[src/rtl/mat_sparvec_mul_sched.sv]
// Round-robin scheduler sharing one mat_sparvec_mul engine among N_REQ requesters:
// grants a job, pulses start, waits for done, then streams the result words back.
module mat_sparvec_mul_sched #(
    parameter int unsigned N_REQ     = 2,
    parameter int unsigned RES_WORDS = 26,
    parameter int unsigned PROC_SIZE = 64
) (
    input  logic                         i_clk,
    input  logic                         i_rst_n,
    input  logic [N_REQ-1:0]             i_req,
    output logic [N_REQ-1:0]             o_grant,
    output logic [$clog2(N_REQ)-1:0]     o_sel,
    output logic                         o_busy,
    output logic                         o_mul_start,
    input  logic                         i_mul_done,
    output logic                         o_res_en,
    output logic [$clog2(RES_WORDS)-1:0] o_res_addr,
    input  logic [PROC_SIZE-1:0]         i_res,
    output logic [PROC_SIZE-1:0]         o_res_data,
    output logic                         o_res_valid,
    output logic                         o_res_last,
    input  logic                         i_res_ready
);

    localparam int unsigned SelW  = $clog2(N_REQ);
    localparam int unsigned AddrW = $clog2(RES_WORDS);

    typedef enum logic [2:0] {
        StIdle,
        StStart,
        StRun,
        StRdAddr,
        StRdWait,
        StRdOut
    } state_e;

    state_e               state_q, state_d;
    logic [SelW-1:0]      ptr_q, ptr_d;
    logic [AddrW-1:0]     cnt_q, cnt_d;
    logic [N_REQ-1:0]     grant_q, grant_d;
    logic [SelW-1:0]      sel_q, sel_d;
    logic                 busy_q, busy_d;
    logic                 start_q, start_d;
    logic                 res_en_q, res_en_d;
    logic [PROC_SIZE-1:0] data_q, data_d;
    logic                 valid_q, valid_d;
    logic                 last_q, last_d;

    logic                 found;
    logic [SelW-1:0]      win;
    logic [SelW-1:0]      cand;

    function automatic logic [SelW-1:0] wrap_inc(logic [SelW-1:0] idx);
        return (int'(idx) == int'(N_REQ) - 1) ? '0 : idx + 1'b1;
    endfunction

    // Round-robin search starting at ptr_q.
    always_comb begin
        found = 1'b0;
        win   = '0;
        cand  = ptr_q;
        for (int i = 0; i < int'(N_REQ); i++) begin
            if (!found && i_req[cand]) begin
                found = 1'b1;
                win   = cand;
            end
            cand = wrap_inc(cand);
        end
    end

    always_comb begin
        state_d  = state_q;
        ptr_d    = ptr_q;
        cnt_d    = cnt_q;
        grant_d  = grant_q;
        sel_d    = sel_q;
        busy_d   = busy_q;
        start_d  = 1'b0;
        res_en_d = 1'b0;
        data_d   = data_q;
        valid_d  = valid_q;
        last_d   = last_q;

        case (state_q)
            StIdle: begin
                if (found) begin
                    state_d = StStart;
                    grant_d = {{(N_REQ-1){1'b0}}, 1'b1} << win;
                    sel_d   = win;
                    busy_d  = 1'b1;
                    start_d = 1'b1;
                end
            end
            StStart: state_d = StRun;
            StRun: begin
                if (i_mul_done) begin
                    state_d  = StRdAddr;
                    cnt_d    = '0;
                    res_en_d = 1'b1;
                end
            end
            StRdAddr: state_d = StRdWait;
            StRdWait: begin
                state_d = StRdOut;
                data_d  = i_res;
                valid_d = 1'b1;
                last_d  = (int'(cnt_q) == int'(RES_WORDS) - 1);
            end
            StRdOut: begin
                if (i_res_ready) begin
                    valid_d = 1'b0;
                    last_d  = 1'b0;
                    if (last_q) begin
                        state_d = StIdle;
                        grant_d = '0;
                        sel_d   = '0;
                        busy_d  = 1'b0;
                        cnt_d   = '0;
                        ptr_d   = wrap_inc(sel_q);
                    end else begin
                        state_d  = StRdAddr;
                        cnt_d    = cnt_q + 1'b1;
                        res_en_d = 1'b1;
                    end
                end
            end
            default: state_d = StIdle;
        endcase
    end

    always_ff @(posedge i_clk or negedge i_rst_n) begin
        if (!i_rst_n) begin
            state_q  <= StIdle;
            ptr_q    <= '0;
            cnt_q    <= '0;
            grant_q  <= '0;
            sel_q    <= '0;
            busy_q   <= 1'b0;
            start_q  <= 1'b0;
            res_en_q <= 1'b0;
            data_q   <= '0;
            valid_q  <= 1'b0;
            last_q   <= 1'b0;
        end else begin
            state_q  <= state_d;
            ptr_q    <= ptr_d;
            cnt_q    <= cnt_d;
            grant_q  <= grant_d;
            sel_q    <= sel_d;
            busy_q   <= busy_d;
            start_q  <= start_d;
            res_en_q <= res_en_d;
            data_q   <= data_d;
            valid_q  <= valid_d;
            last_q   <= last_d;
        end
    end

    // The word counter doubles as the read address; it is only meaningful while o_res_en is high.
    assign o_grant     = grant_q;
    assign o_sel       = sel_q;
    assign o_busy      = busy_q;
    assign o_mul_start = start_q;
    assign o_res_en    = res_en_q;
    assign o_res_addr  = cnt_q;
    assign o_res_data  = data_q;
    assign o_res_valid = valid_q;
    assign o_res_last  = last_q;

endmodule
[config.mk]
export PLATFORM = asap7
export DESIGN_NAME = mat_sparvec_mul_sched
export DESIGN_NICKNAME = d
export VERILOG_FILES = /design/src/rtl/mat_sparvec_mul_sched.sv
export SDC_FILE = /design/constraint.sdc
export NUM_CORES = 1
export LEC_CHECK = 0
export ABC_CLOCK_PERIOD_IN_PS = 492
export BUFFER_PORTS_ARGS = -buffer_cell BUFx2_ASAP7_75t_R
export CAP_MARGIN = 20
export CORE_MARGIN = 0.5
export CORE_UTILIZATION = 29
export CORNER = BC
export DETAILED_ROUTE_END_ITERATION = 8
export PLACE_DENSITY = 0.61
export REMOVE_ABC_BUFFERS = 1
export SETUP_SLACK_MARGIN = 5.0
export SYNTH_ARGS = -nofsm -noshare
export SYNTH_HDL_FRONTEND = slang
export SYNTH_SLANG_ARGS = --single-unit
[constraint.sdc]
# times in ps, capacitances in fF
create_clock -name i_clk -period 492 [get_ports i_clk]
set_clock_uncertainty 15 [all_clocks]
set_input_delay 123 -clock i_clk [delete_from_list [all_inputs] [get_ports i_clk]]
set_output_delay 123 -clock i_clk [all_outputs]
set_load 10 [all_outputs]
==> results of run 1 <==
==> sequential cells by signal (all words and copies together) (netlist names) <==
signal / count
ptr_q: 1
o_grant: 2
o_busy: 1
o_mul_start: 1
o_res_addr: 5
o_res_en: 1
o_res_valid: 1
o_res_last: 1
o_res_data: 64
state_q: 3
==> power by group through the flow <==
stage	Sequential (W)	Clock, W	Combinational (W)
CTS	0.000420	0.000180	0.000822
finish	0.000420	0.000176	0.000819
global route	0.000425	0.000188	0.000845
global placement	0.000426	0	0.000817
detailed placement	0.000427	0	0.000820
floorplan	0.000447	0	0.000627
==> final cells by class <==
class                           instances  area (um2)
Timing Repair Buffer                  148        10.9
Inverter                               82        3.62
Multi-Input combinational cell        181        16.6
Clock inverter                          3       0.248
Tap cell                               98        2.86
Tie cell                               80        3.50
Fill cell                             907         107
Sequential cell                        80        30.3
Clock buffer                           13        1.69
==> worst paths after layout <==
path,endpoint,slack (ps),cells past startpoint
max,o_res_addr[0],199,2
min,o_res_valid,25,1
max reg2reg,o_res_last,235,4
min reg2reg,o_res_valid,25,1
max in group asynchronous,o_res_data[51],280,2
min in group asynchronous,o_res_data[36],85,1
==> cells in the mapped netlist (3+ instances only) <==
| master | instances |
|---|---|
| AND3x1 | 67 |
| AND4x1 | 4 |
| AO21x1 | 69 |
| AO22x1 | 3 |
| AO32x1 | 3 |
| BUFx2 | 17 |
| BUFx3 | 6 |
| DFFASRHQNx1 | 80 |
| INVx1 | 80 |
| NAND2x1 | 8 |
| OA21x2 | 4 |
| OAI21x1 | 3 |
| OR2x2 | 4 |
==> metal layers <==
layer  part of all wire [%]  vias to the layer above  wire length (um)  GRT usage [%]
M1                        -                     1534                 -              -
M2                       38                     2174               413           14.0
M4                      8.9                       97                97           2.55
M5                      5.9                        0                64           2.85
M3                       47                      269               516           12.9
M6                        0                        0                 0              0
M7                        0                        -                 0              0
==> kinds of logic after synthesis <==
group           after synthesis  share of synthesized area [%]
compound gates               85                           15.0
simple gates                 95                           16.2
flops                        80                           57.6
other cells                   1                         0.0831
buf+inv                     107                           10.8
xor+xnor                      1                          0.305
==> cell usage in the layout, fill, tap and decap left out <==
cell         Yosys  layout
AND2x2           2       2
AND3x1          67      67
AND4x1           4       4
AND5x1           1       1
AO21x1          69      69
AO22x1           3       3
AO32x1           3       3
AOI21x1          2       2
BUFx12           0       3
BUFx2           17     147
BUFx3            6       1
BUFx4            0       9
BUFx6f           2       1
DFFASRHQNx1     80      80
INVx1           80      80
INVx2            2       2
INVx3            0       1
INVx4            0       2
NAND2x1          8       8
NOR2x1           2       2
OA21x2           4       4
OAI21x1          3       3
OAI22x1          1       1
OR2x2            4       4
OR3x1            2       2
OR3x2            1       1
OR4x1            2       2
OR5x1            2       2
TIEHIx1          1      80
XNOR2x2          1       1
==> metrics by stage <==
step / utilization [%] / setup slack [ps] / std cells
2_1_floorplan: - / 126 / 423
3_3_place_gp: 38.2 / 226 / 669
3_5_place_dp: 38.2 / 226 / 669
4_1_cts: 39.3 / 198 / 685
5_1_grt: 39.3 / 193 / 685
6_report: 39.3 / 199 / 685
==> worst max-delay path: stages (launching register included) <==
cell	delay (ps)
DFFASRHQNx1	55
INVx1	21
BUFx2	30
==> reports/metrics.cfg, run 1 <==
[run_status]
status = finished clean

[power_and_ir_drop]
p_per_area_nw_per_um2 = 20300
p_seq_share_pct = 29.7
p_int_w = 0.000709
p_comb_share_pct = 57.9
power.switching_w = 0.000705
swShare_pct = 49.9
p_clk_share_pct = 12.4
p_leak_nw = 29.9
peakVddDrop_uv = 3100
power_w = 0.00141

[cells_and_area]
num-nets-final = 652
syn2layout_area_growth_pct = 32.4
diodes = 0
drive_above_1_share_pct = 30.3
fin_area_um2 = 69.7

[synthesis]
synth.top_cell.area_share_pct = 57.6
synth_warnings = 1
synth-seq-cells = 80
ys_async_sr_fraction_pct = 100
ys_types = 26
synthesis.area_um2 = 52.6
synth_top_area_cell = DFFASRHQNx1
synth.area.top_cells = DFFASRHQNx1 58%, AO21x1 11%, AND3x1 11%, INVx1 6.7%, BUFx2 2.4%
avgSynthCellArea_um2 = 0.143
synthCells = 369
yosys_most_used_dff = DFFASRHQNx1
yosysSeqAreaShare_pct = 57.6

[min_path]
hold_class = reg2reg
hold_path.startpoint = o_res_valid

[sta]
min_period_ps = 293
slew_headroom_pct = 40.3
min_period_over_period_pct = 59.6
final_max_slew_viol_count = 0
hold_slack_ps = 24.7
fmax_ghz = 3.41
rsz0062_at_grt = no
tightest_slew_ps = 191
setup_viol = 0
fin_tns_setup_ps = 0
hold_viol_final = 0

[placed_design]
hpwl_um = 769
post_dp_cell_area_um2 = 67.8
numPortBuffers = 146
place.gp.congestion = 0.536

[global_route]
grtUsageTotal_pct = 6.55
grt_first_pass_wirelength_mm = 1.80
grt_max_degree = 69
grt_pass1_vias = 4116
overflow = 0

[clock_tree]
ctsHoldBuffers = 0
ctsHtreeMaxLevel = 3
cts_buffers = 9
insertion_delay_ps = 48
cts_root_buffer = BUFx4
post-cts-setup-buffers = 0
cts_buffer_depth = 2
cts_tree = done
cts_sinks = 80
clkTransAtPathRegs_ps = 19
cts_resized = 0

[detailed_routing]
vias = 4074
wl_mm = 1.09
wl_per_cell_um = 1.59
viasPerCell = 5.95
firstDrtPassIters = 4
ant_nets = 0
drcViolationCount = 0
drt_iter0_markers = 98

[worst_setup_path]
critPathLaunch = o_res_addr[0]
crit_arrival_ps = 155
critPathKind = reg2out
required_ps = 354
critPathCaptureType = output port
worstPathMaxFanout = 6
critPathLaunchType = register
rr_startpoint = state_q[1]

[floorplan]
die_h_um = 14.5
dieArea_um2 = 209
rows = 49
ios = 147
core_area_um2 = 177
die_w_um = 14.5
start_util_pct = 29.7

[flow_run]
cap_violations = 0

Power figures use the tool's default switching activity.
==> run 2, diff against run 1 <==
Settings changed: ABC_CLOCK_PERIOD_IN_PS 492 to 240, PLACE_DENSITY 0.61 to 0.63.
Clock period 492 ps to 240 ps, I/O delays scaled along.
==> run 2 against run 1 <==
  * Cell count is 1.0% higher
  * First-iteration DRC count is 37% higher
  * Core utilization is 0.36 points higher
  * Total power is 100% higher
  * Die area stayed put
  * Via count is 3.0% higher
  * Sequential cell count stayed put
  * Sequential share of layout area is 0.40 points lower
  * Critical path depth stayed put
  * Register-to-register slack worse by 210 ps
  * Worst hold slack worse by 21 ps
  * Non-clock buffer count is 8 higher
  * Critical endpoint unchanged
==> reports/metrics.cfg, run 2 (synthesis results as in run 1) <==
[detailed_routing]
firstDrtPassIters = 2
wl_mm = 1.16
wl_m3_um = 532
wl_m4_um = 119
viasPerCell = 6.07
drt_iter0_markers = 134
wl_m2_um = 431
drcViolationCount = 0
wl_per_cell_um = 1.67
ant_nets = 0
vias = 4197

[floorplan]
core_area_um2 = 177
ios = 147
start_util_pct = 29.7
dieArea_um2 = 209
rows = 49
die_w_um = 14.5
die_h_um = 14.5

[power_and_ir_drop]
power.switching_w = 0.00145
p_seq_share_pct = 29.7
p_per_area_nw_per_um2 = 41100
p_comb_share_pct = 58.7
swShare_pct = 50.1
p_clk_share_pct = 11.5
p_leak_nw = 30.7
peakVddDrop_uv = 5950
p_int_w = 0.00144

[cells_and_area]
syn2layout_area_growth_pct = 33.7
drive_above_1_share_pct = 31.1
largest_reg_flops = 64
fin_area_um2 = 70.3
final_cell_mix = 148 x BUFx2, 80 x INVx1, 80 x DFFASRHQNx1, 80 x TIEHIx1, 69 x AO21x1
num-nets-final = 660
diodes = 0
final_common_cell = BUFx2
instances_no_fill = 692
fill_cells = 936

[sta]
tightest_slew_ps = 86.6
fmax_ghz = 4.43
min_period_over_period_pct = 94.2
rsz0062_at_grt = no
setup_viol = 0
min_period_ps = 226
slew_headroom_pct = 72.9
setup_ws_ps = 14.0
final_max_slew_viol_count = 0
hold_viol_final = 0

[global_route]
grt_use_m3_pct = 13.0
grt_max_degree = 56
grt_use_m4_pct = 2.36
grt_first_pass_wirelength_mm = 1.85
top_usage_layer = M2
m2_usage_pct = 15.0
grt_pass1_vias = 4085
grtUsageTotal_pct = 6.87
overflow = 0

[placed_design]
post_dp_cell_area_um2 = 68.5
place_inst = 675
numPortBuffers = 146
place_ws_ps = 36.0
place.gp.congestion = 0.565
hpwl_um = 825

[worst_setup_path]
ff2ff_path_depth = 5
critPathKind = reg2out
crit_arrival_ps = 151
critPathLaunchType = register
required_ps = 165
critPathCaptureType = output port
worstPathMaxFanout = 5

[clock_tree]
cts_sinks = 80
cts_root_buffer = BUFx4
clkTransAtPathRegs_ps = 18
cts_resized = 0
cts_buffer_depth = 2
cts_tree = done
ctsHtreeMaxLevel = 3
insertion_delay_ps = 46
cts_buffers = 9

[flow_run]
cap_violations = 0

[min_path]
hold_class = in2async

[run_status]
status = finished clean

## run 2: cell count changes in the layout (fill, tap and decap cells not counted)
| cell | before | now |
|---|---|---|
| BUFx2 | 147 | 148 |
| INVx3 | 1 | 2 |
| BUFx12 | 3 | 1 |
| BUFx6f | 1 | 4 |
| BUFx8 | 0 | 2 |
| INVx4 | 2 | 0 |
| BUFx3 | 1 | 5 |
## run 2: routing by layer
metal / vias up / part of all wire (%)
M7: - / 0
M6: 0 / 0
M5: 0 / 6.5
M4: 89 / 10
M3: 304 / 46
M2: 2255 / 37
M1: 1549 / -
## run 2: worst max-delay path, cell delays in order (launching register included)
cell and delay, ps:
DFFASRHQNx1 53, INVx1 19, BUFx2 30
## run 2: repair_timing
| action | CTS | global route |
|---|---|---|
| endpoints found under the hold margin | 5 | 0 |
| setup endpoints to repair | 0 | 1 |
| hold buffers | 1 | 0 |
| setup buffers | 0 | 1 |
## run 2: power groups by stage
stage                     clock network [W]  registers, W  logic (W)
final                              0.000333      0.000859    0.00170
after global placement                    0      0.000874    0.00169
after CTS                          0.000341      0.000861    0.00170
after floorplan                           0      0.000916    0.00128
after global routing               0.000353      0.000870    0.00175
after detailed placement                  0      0.000875    0.00170
## run 2: path summary, 6_finish.rpt
kind,start,endpoint,slack [ps]
max in group asynchronous,i_rst_n,o_res_data[20],154
hold reg to reg,o_res_valid,o_res_valid,24
hold / removal,i_rst_n,o_res_data[53],4
setup reg to reg,state_q[2],o_res_data[24],22
min in group i_clk,i_res[5],o_res_data[5],10
setup / recovery,o_res_addr[0],o_res_addr[0],14
## run 2: cell type report
type                            count  area [um2]  share of cell area [%]
Sequential cell                    80        30.3                    43.1
Multi-Input combinational cell    181        16.6                    23.6
Timing Repair Buffer              156        11.7                    16.7
Inverter                           82        3.62                    5.14
Tie cell                           80        3.50                    4.98
Tap cell                           98        2.86                    4.06
Clock buffer                       13        1.57                    2.24
Clock inverter                      2       0.146                   0.207
## run 2: metrics by stage
stage	TNS [ps]	total power (W)	util, %	hold slack, ps
4_1_cts	0	0.00290	39.6	1.72
3_5_place_dp	0	0.00257	38.6	23.7
2_1_floorplan	-6697	0.00220	-	22.1
6_report	0	0.00289	39.7	3.87
5_1_grt	0	0.00297	39.7	0.319
3_3_place_gp	0	0.00256	38.6	23.6
==> run 3, diff against run 2 <==
Settings changed: ABC_CLOCK_PERIOD_IN_PS 240 to 190.
Clock period 240 ps to 190 ps, I/O delays scaled along.
==> run 3 against run 2 <==
  * Cell area grew 17%
  * Critical path depth grew 2
  * Non-clock buffer count grew 60
  * Total power grew 50%
  * Sequential share of layout area shrank 6.2 points
  * Sequential power grew 29%
  * Largest cell class unchanged
==> reports/metrics.cfg, run 3 (synthesis results as in run 1) <==
[cells_and_area]
syn2layout_area_growth_pct = 55.9
fill_cells = 874
largest_reg_flops = 64
final_common_cell = BUFx2
drive_above_1_share_pct = 44.7
num-nets-final = 720
postLayoutCoreUtil_pct = 46.3
final_cell_mix = 86 x BUFx2, 82 x BUFx6f, 80 x DFFASRHQNx1, 80 x TIEHIx1, 69 x AO21x1
diodes = 0

[clock_tree]
cts_buffers = 9
cts_tree = done
cts_sinks = 80
cts_root_buffer = BUFx4
ctsHtreeMaxLevel = 3
insertion_delay_ps = 48
clkTransAtPathRegs_ps = 20
cts_buffer_depth = 2

[placed_design]
place_ws_ps = 1.22
place.gp.congestion = 0.544
numPortBuffers = 146
hpwl_um = 847

[worst_setup_path]
ff2ff_path_depth = 4
max_stage_delay_ps = 52
worstPathMaxFanout = 37
crit_arrival_ps = 217
crit_chain = INVx2, OR3x2, BUFx6f, AO21x1
rr_startpoint = state_q[0]
path_buf_inv = 2
crit_slowest_cell = DFFASRHQNx1
critPathCaptureType = register
critPathLaunchType = register
crit_cells = 4
critPathKind = reg2reg
required_ps = 217
critPathTopFamily = flip-flops
critPathLaunch = state_q[0]

[floorplan]
ios = 147
start_util_pct = 29.7
core_area_um2 = 177
die_h_um = 14.5
dieArea_um2 = 209
die_w_um = 14.5
rows = 49

[power_and_ir_drop]
p_leak_nw = 43.7
p_per_area_nw_per_um2 = 52900
peakVddDrop_uv = 8970

[global_route]
grt_first_pass_wirelength_mm = 1.97
overflow = 0
grt_max_degree = 38
grt_pass1_vias = 4281
grtUsageTotal_pct = 7.28

[sta]
fmax_ghz = 5.27
tightest_slew_ps = 72.5
min_period_ps = 190
setup_viol = 0
slew_headroom_pct = 77.3
rsz0062_at_grt = yes
hold_viol_final = 0
min_period_over_period_pct = 99.8
final_max_slew_viol_count = 0
setup_ws_ps = 0.361

[detailed_routing]
viasPerCell = 5.87
ant_nets = 0
wl_mm = 1.28
wl_per_cell_um = 1.69
vias = 4422
firstDrtPassIters = 3
drt_iter0_markers = 115
drcViolationCount = 0

[min_path]
hold_path.startpoint = i_res[14]
min_path_cells = 3
hold_class = in2reg

[flow_run]
cap_violations = 0

[run_status]
status = finished clean

[run 3: final cells by class]
class,instances,area [um2],area share [%]
Multi-Input combinational cell,181,16.6,20.2
Tie cell,80,3.50,4.26
Timing Repair Buffer,216,22.8,27.8
Inverter,82,4.29,5.22
Clock inverter,6,0.496,0.604
Sequential cell,80,30.3,37.0
Tap cell,98,2.86,3.48
Clock buffer,10,1.15,1.40
[run 3: report_power, final]
group	internal [W]	switching [W]
logic	0.00118	0.00165
registers	0.000976	0.000131
clock network	0.000168	0.000236
[run 3: timing repair]
item,in CTS,in global routing
resized for setup,227,55
pin swaps,0,0
hold endpoints to repair,11,13
cloned,0,1
hold buffers,4,13
endpoints found under the setup margin,79,91
setup buffers,17,21
[run 3: per-stage QoR]
step | power (W) | hold slack [ps] | area [um2] | std cells | TNS [ps]
after floorplan | 0.00278 | 15.6 | 54.0 | 423 | -10697
after global placement | 0.00326 | 23.5 | 69.2 | 681 | 0
after detailed placement | 0.00328 | 23.8 | 69.2 | 681 | 0
after CTS | 0.00414 | 1.36 | 77.9 | 718 | -10.2
after global routing | 0.00445 | 0.0861 | 82.1 | 753 | -55.3
final | 0.00434 | 3.77 | 82.1 | 753 | 0
[run 3: worst paths after layout]
kind	end	slack, ps
max	o_res_data[23]	0.4
min	o_res_data[14]	4
max reg2reg	o_res_data[23]	0.4
min reg2reg	ptr_q	32
max in group asynchronous	o_res_data[38]	129
min in group asynchronous	o_res_data[3]	11
[run 3: worst register-to-register path: cells and delay by family (launching register included)]
kind	cells	stage delay, ps
flip-flops	1	52
AO/OA/AOI/OAI	1	46
buffers and inverters	2	37
AND/OR/NAND/NOR	1	34
[run 3: per-layer routing]
metal  vias to the layer above  wire (um)  GRT usage, %  part of all wire (%)
M7                           -          0             0                     0
M6                           0          0             0                     0
M5                           0         70          3.46                   5.5
M4                          93        122          2.46                   9.6
M3                         298        628          14.4                    49
M2                        2361        453          15.5                    36
M1                        1670          -             -                     -
